--- config.mk ---
export PLATFORM = ihp-sg13g2
export DESIGN_NAME = led_blink_sched
export DESIGN_NICKNAME = d
export VERILOG_FILES = /design/src/rtl/led_blink_sched.sv
export SDC_FILE = /design/constraint.sdc
export NUM_CORES = 1
export LEC_CHECK = 0
export BUFFER_PORTS_ARGS = -buffer_cell sg13g2_buf_1
export CAP_MARGIN = 20
export CORE_UTILIZATION = 30
export CTS_BUF_LIST = sg13g2_buf_4
export CTS_CLUSTER_DIAMETER = 200
export DETAILED_ROUTE_END_ITERATION = 10
export PLACE_DENSITY = 0.43
export SLEW_MARGIN = 20
export SYNTH_ARGS = -nofsm -noshare
export SYNTH_HDL_FRONTEND = slang
export SYNTH_SLANG_ARGS = --single-unit
--- constraint.sdc ---
create_clock -name clk -period 2.47 [get_ports clk]
set_input_delay 0.247 -clock clk [delete_from_list [all_inputs] [get_ports clk]]
set_output_delay 0.247 -clock clk [all_outputs]
set_load 0.02 [all_outputs]
--- src/rtl/led_blink_sched.sv ---
// Round-robin arbiter that shares one LED between several requesters. Each granted
// blink code plays as N on/off phase pairs, followed by an optional dark gap.
module led_blink_sched #(
  parameter int CLK_FREQ     = 100_000_000,
  parameter int PHASE_CYCLES = CLK_FREQ / 2,
  parameter int GAP_PHASES   = 2,
  parameter int NUM_REQ      = 4,
  parameter int CNT_W        = 4,
  localparam int ID_W        = (NUM_REQ > 1) ? $clog2(NUM_REQ) : 1
) (
  input  logic                     clk,
  input  logic                     rst,
  input  logic [NUM_REQ-1:0]       req_valid,
  input  logic [NUM_REQ*CNT_W-1:0] req_count,
  output logic [NUM_REQ-1:0]       req_ready,
  output logic                     busy,
  output logic [ID_W-1:0]          grant_id,
  output logic                     led
);

  localparam int PH_W    = $clog2(PHASE_CYCLES + 1);
  localparam int GAP_TOT = GAP_PHASES * PHASE_CYCLES;
  localparam int GAP_W   = (GAP_TOT > 1) ? $clog2(GAP_TOT) : 1;
  localparam logic [PH_W-1:0]  PH_LOAD  = PH_W'(PHASE_CYCLES - 1);
  localparam logic [GAP_W-1:0] GAP_LOAD = (GAP_TOT > 0) ? GAP_W'(GAP_TOT - 1) : '0;

  typedef enum logic [1:0] {S_IDLE, S_ON, S_OFF, S_GAP} state_t;

  state_t            state_q, state_d;
  logic [PH_W-1:0]   phase_q, phase_d;
  logic [GAP_W-1:0]  gap_q, gap_d;
  logic [CNT_W-1:0]  blink_q, blink_d;
  logic [ID_W-1:0]   rr_ptr_q, rr_ptr_d;
  logic [ID_W-1:0]   grant_id_q, grant_id_d;

  logic              found;
  logic [ID_W-1:0]   winner;
  logic [CNT_W-1:0]  sel_count;
  logic              accept;

  // Round-robin search starts at rr_ptr and wraps modulo NUM_REQ.
  always_comb begin
    int idx;
    found  = 1'b0;
    winner = '0;
    idx    = 0;
    for (int k = 0; k < NUM_REQ; k++) begin
      idx = int'(rr_ptr_q) + k;
      if (idx >= NUM_REQ) idx = idx - NUM_REQ;
      if (!found && req_valid[ID_W'(idx)]) begin
        found  = 1'b1;
        winner = ID_W'(idx);
      end
    end
  end

  always_comb begin
    sel_count = '0;
    for (int k = 0; k < NUM_REQ; k++) begin
      if (ID_W'(k) == winner) sel_count = req_count[k*CNT_W +: CNT_W];
    end
  end

  // Valid/ready: a requester holds valid and its count stable until it sees ready;
  // the transfer happens on the clock edge where both are high. Ready is offered
  // only in IDLE, one-hot on the winner, and never while rst is high.
  always_comb begin
    req_ready = '0;
    if (state_q == S_IDLE && found && !rst) req_ready[winner] = 1'b1;
  end

  assign accept = (state_q == S_IDLE) && found && !rst;

  always_comb begin
    state_d    = state_q;
    phase_d    = phase_q;
    gap_d      = gap_q;
    blink_d    = blink_q;
    rr_ptr_d   = rr_ptr_q;
    grant_id_d = grant_id_q;
    case (state_q)
      S_IDLE: begin
        if (accept) begin
          grant_id_d = winner;
          rr_ptr_d   = (int'(winner) == NUM_REQ - 1) ? '0 : winner + 1'b1;
          blink_d    = sel_count;
          phase_d    = PH_LOAD;
          // A zero count is consumed without playing anything.
          if (sel_count != '0) state_d = S_ON;
        end
      end
      S_ON: begin
        if (phase_q == '0) begin
          phase_d = PH_LOAD;
          state_d = S_OFF;
        end else begin
          phase_d = phase_q - 1'b1;
        end
      end
      S_OFF: begin
        if (phase_q == '0) begin
          phase_d = PH_LOAD;
          blink_d = blink_q - 1'b1;
          if (blink_q == CNT_W'(1)) begin
            if (GAP_PHASES == 0) begin
              state_d = S_IDLE;
            end else begin
              gap_d   = GAP_LOAD;
              state_d = S_GAP;
            end
          end else begin
            state_d = S_ON;
          end
        end else begin
          phase_d = phase_q - 1'b1;
        end
      end
      S_GAP: begin
        if (gap_q == '0) state_d = S_IDLE;
        else             gap_d   = gap_q - 1'b1;
      end
      default: state_d = S_IDLE;
    endcase
  end

  always_ff @(posedge clk) begin
    if (rst) begin
      state_q    <= S_IDLE;
      phase_q    <= '0;
      gap_q      <= '0;
      blink_q    <= '0;
      rr_ptr_q   <= '0;
      grant_id_q <= '0;
    end else begin
      state_q    <= state_d;
      phase_q    <= phase_d;
      gap_q      <= gap_d;
      blink_q    <= blink_d;
      rr_ptr_q   <= rr_ptr_d;
      grant_id_q <= grant_id_d;
    end
  end

  assign led      = (state_q == S_ON);
  assign busy     = (state_q != S_IDLE);
  assign grant_id = grant_id_q;

endmodule

==> results of run 1 <==
-- registers in the layout, summed over array words and instances, names as in the netlist --
name      flops
blink_q       4
state_q       2
gap_q        27
grant_id      2
phase_q      26
rr_ptr_q      2
-- worst max-delay path: cells and delay by family, from the launching register on --
kind / cells / cell delay, ps
AOI/OAI and AO/OA: 3 / 310
buffers and inverters: 1 / 170
DFF: 1 / 220
and+or+nand+nor: 4 / 1120
-- cell families after synthesis --
| group | count (synthesis) | synth area share (%) |
|---|---|---|
| DFF | 63 | 44.1 |
| muxes | 7 | 2.95 |
| buffers and inverters | 56 | 5.91 |
| and+or+nand+nor | 194 | 25.1 |
| other | 1 | 0.104 |
| xor gates and xnor gates | 8 | 1.66 |
| AOI/OAI and AO/OA | 139 | 20.2 |
-- synthesized netlist by cell type, types with 6 or more instances --
cell	instances	area, sq um
nand2b_1	10	90.7
buf_1	28	203
a22oi_1	6	65.1
a21o_1	6	76.2
nor4_1	9	98.0
nor3_1	31	281
nor2b_1	8	72.6
nand2_1	31	225
and2_1	8	72.6
o21ai_1	50	454
or2_1	7	63.5
a221oi_1	21	305
nand3_1	6	54.4
nor2_1	54	392
or4_1	8	116
dfrbpq_1	63	3090
a21oi_1	55	499
inv_1	20	109
-- per-stage QoR --
stage / cell area (sq um) / hold WS [ps] / power [uW]
after CTS: 7830 / 309 / 2560
final: 7830 / 306 / 2530
after global routing: 7830 / 322 / 2680
after global placement: 7580 / 290 / 2050
after floorplan: 7450 / 272 / 1930
after detailed placement: 7580 / 296 / 2050
-- layer usage --
layer / GRT usage, % / routed length [microns]
Metal5: 0 / 0
Metal4: 0 / 92
Metal3: 9.49 / 6620
Metal2: 12.3 / 6760
-- cell usage in the layout, fill, tap and decap left out, types with 9 or more instances in the layout --
cell and instances:
a21oi_1 55, a221oi_1 21, buf_1 59, buf_4 17, dfrbpq_1 63, inv_1 21
nand2_1 31, nand2b_1 10, nor2_1 54, nor3_1 31, nor4_1 9, o21ai_1 50
tiehi 63
-- worst min-delay path by stage --
| stage | startpoint | end | depth (start not counted) |
|---|---|---|---|
| 3_5_place_dp | grant_id[0]$_SDFFE_PP0P_ | grant_id[0]$_SDFFE_PP0P_ | 2 |
| 6_report | gap_q[18]$_SDFFE_PP0P_ | gap_q[18]$_SDFFE_PP0P_ | 2 |
| 3_3_place_gp | grant_id[1]$_SDFFE_PP0P_ | grant_id[1]$_SDFFE_PP0P_ | 2 |
| 5_1_grt | req_count[11] | blink_q[3]$_SDFFE_PP0P_ | 4 |
| 2_1_floorplan | gap_q[18]$_SDFFE_PP0P_ | gap_q[18]$_SDFFE_PP0P_ | 2 |
| 4_1_cts | grant_id[0]$_SDFFE_PP0P_ | grant_id[0]$_SDFFE_PP0P_ | 2 |
-- where the power goes --
part / total, uW / internal (uW) / switching [uW]
combinational: 463 / 186 / 277
clock: 504 / 251 / 252
sequential: 1570 / 1510 / 61.8
total: 2530 / 1940 / 591
-- cell type report --
type	instances	area, sq um
fillers	1565	15200
multi-input cells	348	3490
flip-flops and latches	63	3090
tie cells	63	457
repair buffers	59	428
clock buffers	17	247
inverters	21	116
clock inverters	1	5.44
==> impl_metrics.env, run 1 <==
export IMPL_outcome="finished with violations"
export IMPL_violations="fanout limit"
export IMPL_setup_violations=0
export IMPL_path_cells="or4_1 -> or4_1 -> nor4_2 -> a21oi_2 -> nor2b_1 -> buf_1 -> o21ai_1 -> a21oi_1"
export IMPL_ff2ff_path_depth=8
export IMPL_cts_buffer_depth=2
export IMPL_max_vdd_ir_drop_mv=4.98
export IMPL_dp_slack_ps=534
export IMPL_final_nets=595
export IMPL_dr_pass1_iters=4
export IMPL_drc=0
export IMPL_routed_wl_microns=13500
export IMPL_cap_violations=0
export IMPL_crit_arrival_ps=2100
export IMPL_grt_max_degree=17
export IMPL_cpMostUsedCell="or4_1"
export IMPL_n_antenna_cell=0
export IMPL_post_route_util_pct=34.1
export IMPL_r2r_end="gap_q[10]$_SDFFE_PP0P_"
export IMPL_synth_flop_cell="dfrbpq_1"
export IMPL_cp_endpoint="gap_q[10]$_SDFFE_PP0P_"
export IMPL_route_vias_total=3436
export IMPL_tapCellCount=0
export IMPL_postRouteAntennaNets=0
export IMPL_cts_buffers=17
export IMPL_holdBufCountCts=0
export IMPL_yosysWarnings=1
export IMPL_cts_sinks=63
export IMPL_cts_repair_resized=0
export IMPL_core_region_area_sq_um=23000
export IMPL_ioPinCount=30
export IMPL_track_usage_pct=5.39
export IMPL_min_period_ps=1940
export IMPL_drv_fanout=1
export IMPL_finalSetupTns_ps=0
export IMPL_dp_final_hpwl_microns=10200
export IMPL_r2r_setup_slack_ps=530
export IMPL_yosysUniqueCellTypes=36
export IMPL_hold_viol_final=0
export IMPL_worstMarginPinSlew_ps=518
export IMPL_clock_skew_final_ps=6.64
export IMPL_path_class="reg2reg"
export IMPL_die_y_microns=188
export IMPL_ctsHtreeMaxLevel=4
export IMPL_maxSlewHeadroom_pct=79.3
export IMPL_io_buffers=29
export IMPL_slowest_stage="or4_1"
export IMPL_ys_ff_latch=63
export IMPL_path_max_fanout=7
export IMPL_finalCritPeriodShare_pct=78.6
export IMPL_dp_cells=554
export IMPL_drt_iter0_markers=148
export IMPL_synth_avg_cell_area_sq_um=15.0
export IMPL_fmax_mhz=515
export IMPL_crit_reg2reg_launch="gap_q[0]$_SDFFE_PP0P_"
export IMPL_tritoncts="built"
export IMPL_finalNonFillerCells=572
export IMPL_power_leakage_uw=0.963
export IMPL_rows=40
export IMPL_gp_congestion=0.578
export IMPL_postCtsSetupBuffers=0
export IMPL_die_width_microns=188
export IMPL_worst_slack_ps=527
export IMPL_worstHoldPathType="reg2reg"
export IMPL_powerDensity_nw_per_um2=324
export IMPL_vias_per_cell=6.01
export IMPL_first_global_vias=3574
export IMPL_grt_antenna_before_repair=0
export IMPL_area_growth_pct=11.9
export IMPL_die_area_sq_um=35300
export IMPL_initial_core_util_pct=30.4
export IMPL_cts_root_buffer="buf_4"
export IMPL_grt_pass1_wl_microns=22200
export IMPL_clk_latency_ps=290
export IMPL_layout_drive_gt1_share_pct=4.02
export IMPL_cp_end_kind="flip-flop"
export IMPL_seq_area_frac_synth_pct=44.1
export IMPL_cp_start_kind="flip-flop"
export IMPL_crit_path_max_incr_delay_ps=300
export IMPL_slew_violations=0
export IMPL_syn_inst=468
export IMPL_netlist_area_sq_um=7000
export IMPL_crit_start="gap_q[0]$_SDFFE_PP0P_"
export IMPL_grt_overflow_total=0
export IMPL_rsz0062_at_grt="no"
export IMPL_wl_per_cell_microns=23.5
export IMPL_cp_required_ps=2630
export IMPL_clk_pin_slew_worst_paths_ps=40
No activity file was read; power rests on OpenSTA's default activity.
==> inputs of run 2 (changes only) <==
Clock period 2.47 ns to 1.9 ns, I/O delays scaled along.
==> impl_metrics.env, run 2 (synthesis results as in run 1) <==
export IMPL_outcome="finished with violations"
export IMPL_violations="fanout limit"
export IMPL_routed_wl_microns=14200
export IMPL_setup_violations=0
export IMPL_seqCellArea_sq_um=3090
export IMPL_layout_drive_gt1_share_pct=4.22
export IMPL_min_period_ps=1720
export IMPL_core_region_area_sq_um=23000
export IMPL_n_antenna_cell=0
export IMPL_grt_max_degree=17
export IMPL_power_leakage_uw=0.959
export IMPL_slew_violations=0
export IMPL_die_y_microns=188
export IMPL_finalSetupTns_ps=0
export IMPL_maxSlewHeadroom_pct=85.3
export IMPL_powerDensity_nw_per_um2=416
export IMPL_initial_core_util_pct=30.4
export IMPL_rows=40
export IMPL_hp_start="req_count[3]"
export IMPL_largest_reg_flops=27
export IMPL_ioPinCount=30
export IMPL_reg_top3="gap_q x27, phase_q x26, blink_q x4"
export IMPL_worstMarginPinSlew_ps=368
export IMPL_clk_pin_slew_worst_paths_ps=40
export IMPL_postCtsSetupBuffers=0
export IMPL_ctsHtreeMaxLevel=4
export IMPL_gp_congestion=0.577
export IMPL_route_vias_total=3570
export IMPL_holdBufCountCts=0
export IMPL_dp_final_hpwl_microns=11000
export IMPL_grt_antenna_before_repair=0
export IMPL_cp_start_kind="flip-flop"
export IMPL_final_area_sq_um=7980
export IMPL_tapCellCount=0
export IMPL_finalCritPeriodShare_pct=90.4
export IMPL_cp_required_ps=2060
export IMPL_finalNonFillerCells=592
export IMPL_hold_viol_final=0
export IMPL_multi_input_comb_area_sq_um=3490
export IMPL_final_common_cell="buf_1"
export IMPL_fillCellCount=1528
export IMPL_io_buffers=29
export IMPL_max_vdd_ir_drop_mv=14.2
export IMPL_drc=0
export IMPL_crit_start="phase_q[20]$_SDFFE_PP0P_"
export IMPL_drt_iter0_markers=134
export IMPL_crit_arrival_ps=1870
export IMPL_path_max_fanout=6
export IMPL_placed_cell_area_sq_um=7730
export IMPL_crit_reg2reg_launch="phase_q[20]$_SDFFE_PP0P_"
export IMPL_clock_skew_final_ps=8.08
export IMPL_die_area_sq_um=35300
export IMPL_path_cells="or4_1 -> nor3_1 -> and3_1 -> nand4_1 -> nand2b_1 -> buf_1 -> o21ai_1 -> a221oi_1"
export IMPL_rsz0062_at_grt="no"
export IMPL_first_global_vias=3631
export IMPL_postRouteAntennaNets=0
export IMPL_track_usage_pct=5.67
export IMPL_area_growth_pct=14.0
export IMPL_cts_buffers=17
export IMPL_vias_per_cell=6.03
export IMPL_cts_root_buffer="buf_4"
export IMPL_dr_pass1_iters=5
export IMPL_cts_buffer_depth=2
export IMPL_fmax_mhz=582
export IMPL_wl_per_cell_microns=23.9
export IMPL_clk_latency_ps=300
export IMPL_final_nets=615
export IMPL_crit_path_max_incr_delay_ps=250
export IMPL_dp_cells=574
export IMPL_drv_fanout=1
export IMPL_cap_violations=0
export IMPL_regMostFlops="gap_q"
export IMPL_tritoncts="built"
export IMPL_grt_pass1_wl_microns=23000
export IMPL_worstHoldPathType="in2reg"
export IMPL_power_uw=3320
export IMPL_die_width_microns=188
export IMPL_hold_ws_ps=270
export IMPL_path_class="reg2reg"
export IMPL_final_cell_mix="buf_1, dfrbpq_1, tiehi, a21oi_1, nor2_1"
export IMPL_cts_sinks=63
export IMPL_grt_overflow_total=0
export IMPL_cp_end_kind="flip-flop"
export IMPL_slowest_stage="or4_1"
## run 2: changes by cell type in the layout (fill, tap and decap cells not counted)
cell   previous run  this run
buf_1            59        77
buf_2             0         2
## run 2: report_power, final
group          switching (uW)  internal (uW)
clock network             329            326
registers                80.4           1960
logic                     376            250
## run 2: path summary, 6_finish.rpt
check / to / slack (ps) / depth (start not counted)
max: gap_q[22]$_SDFFE_PP0P_ / 180 / 8
min: blink_q[3]$_SDFFE_PP0P_ / 270 / 4
max reg2reg: gap_q[22]$_SDFFE_PP0P_ / 180 / 8
min reg2reg: grant_id[1]$_SDFFE_PP0P_ / 310 / 2
## run 2: cell type report
cell class	instances	area share (%)
Clock buffer	17	3.09
Clock inverter	1	0.0682
Inverter	21	1.45
Multi-Input combinational cell	348	43.8
Sequential cell	63	38.7
Tie cell	63	5.73
Timing Repair Buffer	79	7.23
## run 2: layer usage
layer / global-route usage, % / up-vias / wire [microns]
Metal5: 0 / - / 20
Metal4: 0.0378 / 2 / 222
Metal3: 9.82 / 48 / 6820
Metal2: 13.1 / 1602 / 7090
Metal1: - / 1918 / -
## run 2: repair_timing
item                                    CTS  global route
endpoints found under the hold margin     0             0
endpoints found under the setup margin    0             2
gates resized for setup                   0             1
## run 2: worst max-delay path, delay by kind of cell (launching register included)
kind | cells | cell delay, ps
simple gates | 5 | 940
compound gates | 2 | 240
flops | 1 | 220
buf+inv | 1 | 180
## run 2: per-stage QoR
stage                     setup WS (ps)  util, %
after floorplan                     271        -
after global routing               38.4     34.7
after CTS                           155     34.7
after detailed placement            178     33.6
final                               182     34.7
after global placement              151     33.6
==> inputs of run 3 (changes only) <==
Settings changed: CORE_UTILIZATION 30 to 35, CTS_CLUSTER_DIAMETER 200 to 120, PLACE_DENSITY 0.43 to 0.49.
==> impl_metrics.env, run 3 (synthesis results as in run 1) <==
export IMPL_outcome="finished with violations"
export IMPL_violations="fanout limit"
export IMPL_slew_violations=0
export IMPL_die_width_microns=176
export IMPL_crit_cells=7
export IMPL_path_cells="or4_1 -> or4_1 -> or3_1 -> nor3_1 -> a21o_1 -> a21oi_1 -> nor3_1"
export IMPL_drv_fanout=1
export IMPL_dr_pass1_iters=4
export IMPL_route_vias_total=3579
export IMPL_wl_per_cell_microns=22.8
export IMPL_cts_repair_resized=0
export IMPL_grt_overflow_total=0
export IMPL_cp_endpoint="gap_q[26]$_SDFFE_PP0P_"
export IMPL_slowest_stage="or4_1"
export IMPL_power_leakage_uw=0.753
export IMPL_cap_violations=0
export IMPL_postRouteAntennaNets=0
export IMPL_hold_viol_final=0
export IMPL_track_usage_pct=6.03
export IMPL_cts_buffers=17
export IMPL_cts_root_buffer="buf_4"
export IMPL_initial_core_util_pct=35.5
export IMPL_max_vdd_ir_drop_mv=4.28
export IMPL_r2r_setup_slack_ps=150
export IMPL_final_common_cell="buf_1"
export IMPL_final_nets=613
export IMPL_rows=37
export IMPL_rsz0062_at_grt="no"
export IMPL_path_buf_inv=0
export IMPL_ctsHtreeMaxLevel=4
export IMPL_holdBufCountCts=0
export IMPL_r2r_end="gap_q[26]$_SDFFE_PP0P_"
export IMPL_io_buffers=29
export IMPL_grt_max_degree=17
export IMPL_cts_sinks=63
export IMPL_clk_latency_ps=280
export IMPL_path_max_fanout=6
export IMPL_core_region_area_sq_um=19700
export IMPL_cp_required_ps=2050
export IMPL_wl_metal4_microns=228
export IMPL_routed_wl_microns=13400
export IMPL_regMostFlops="gap_q"
export IMPL_tapCellCount=0
export IMPL_crit_start="gap_q[0]$_SDFFE_PP0P_"
export IMPL_ioPinCount=30
export IMPL_postCtsSetupBuffers=0
export IMPL_final_area_sq_um=7970
export IMPL_ff2ff_path_depth=7
export IMPL_powerDensity_nw_per_um2=414
export IMPL_clk_pin_slew_worst_paths_ps=40
export IMPL_fillCellCount=1290
export IMPL_worstMarginPinSlew_ps=410
export IMPL_wl_metal2_microns=6680
export IMPL_crit_arrival_ps=1900
export IMPL_clock_skew_final_ps=9.50
export IMPL_grt_pass1_wl_microns=21600
export IMPL_first_global_vias=3573
export IMPL_crit_path_max_incr_delay_ps=290
export IMPL_area_growth_pct=13.8
export IMPL_cp_start_kind="flip-flop"
export IMPL_gp_congestion=0.572
export IMPL_drc=0
export IMPL_final_cell_mix="buf_1, dfrbpq_1, tiehi, a21oi_1, nor2_1"
export IMPL_vias_per_cell=6.07
export IMPL_n_antenna_cell=0
export IMPL_die_y_microns=176
export IMPL_cp_end_kind="flip-flop"
export IMPL_crit_reg2reg_launch="gap_q[0]$_SDFFE_PP0P_"
export IMPL_path_class="reg2reg"
export IMPL_fmax_mhz=570
export IMPL_die_area_sq_um=31100
export IMPL_tritoncts="built"
export IMPL_worstHoldPathType="in2reg"
export IMPL_critPathTopFamily="simple AND/OR/NAND/NOR gates"
export IMPL_placed_cell_area_sq_um=7710
export IMPL_drt_iter0_markers=161
export IMPL_finalSetupTns_ps=0
export IMPL_metal3_length_microns=6520
export IMPL_maxSlewHeadroom_pct=83.7
export IMPL_cts_buffer_depth=2
export IMPL_setup_violations=0
export IMPL_dp_final_hpwl_microns=10500
export IMPL_reg_top3="gap_q x27, phase_q x26, blink_q x4"
export IMPL_finalCritPeriodShare_pct=92.3
export IMPL_layout_drive_gt1_share_pct=4.24
export IMPL_min_period_ps=1750
export IMPL_grt_antenna_before_repair=0
export IMPL_largest_reg_flops=27
run 3: changes by cell type in the layout (fill, tap and decap cells not counted), sizes merged:
cell  previous run  this run
buf             96        94
run 3: how the worst min path moves through the flow:
stage	start	end	slack [ps]	cells past startpoint
2_1_floorplan	gap_q[18]$_SDFFE_PP0P_	gap_q[18]$_SDFFE_PP0P_	270	2
3_3_place_gp	gap_q[18]$_SDFFE_PP0P_	gap_q[18]$_SDFFE_PP0P_	300	2
3_5_place_dp	grant_id[0]$_SDFFE_PP0P_	grant_id[0]$_SDFFE_PP0P_	290	2
4_1_cts	rst	grant_id[0]$_SDFFE_PP0P_	270	3
5_1_grt	rst	blink_q[0]$_SDFFE_PP0P_	280	3
6_report	rst	grant_id[1]$_SDFFE_PP0P_	270	3
run 3: report_power, final:
| group | total (uW) | internal, uW | switching [uW] |
|---|---|---|---|
| clock network | 645 | 326 | 318 |
| logic | 613 | 251 | 361 |
| registers | 2040 | 1960 | 82.8 |
run 3: cell type report:
cell class	count	area, sq um	area share, %
Clock inverter	1	5.44	0.0683
Tie cell	63	457	5.74
Timing Repair Buffer	77	562	7.06
Inverter	21	116	1.46
Multi-Input combinational cell	348	3490	43.9
Clock buffer	17	247	3.10
Sequential cell	63	3090	38.7
run 3: worst min-delay path: stages:
cell and delay (ps):
buf_1 100, buf_1 170, a21oi_1 50
run 3: metrics by stage:
stage                     instances  setup slack [ps]  power, uW  hold WS [ps]  util [%]
after floorplan                 530               271       2520           272         -
after global placement          571               184       2660           297      39.1
after detailed placement        571               159       2670           288      39.1
after CTS                       589               109       3330           269      40.3
after global routing            590              11.3       3480           277      40.4
final                           590               146       3300           272      40.4
run 3: routing by layer:
metal | global-route usage (%) | part of all wire, %
Metal2 | 13.9 | 50
Metal3 | 10.5 | 49
Metal4 | 0 | 1.7
Metal5 | 0 | 0
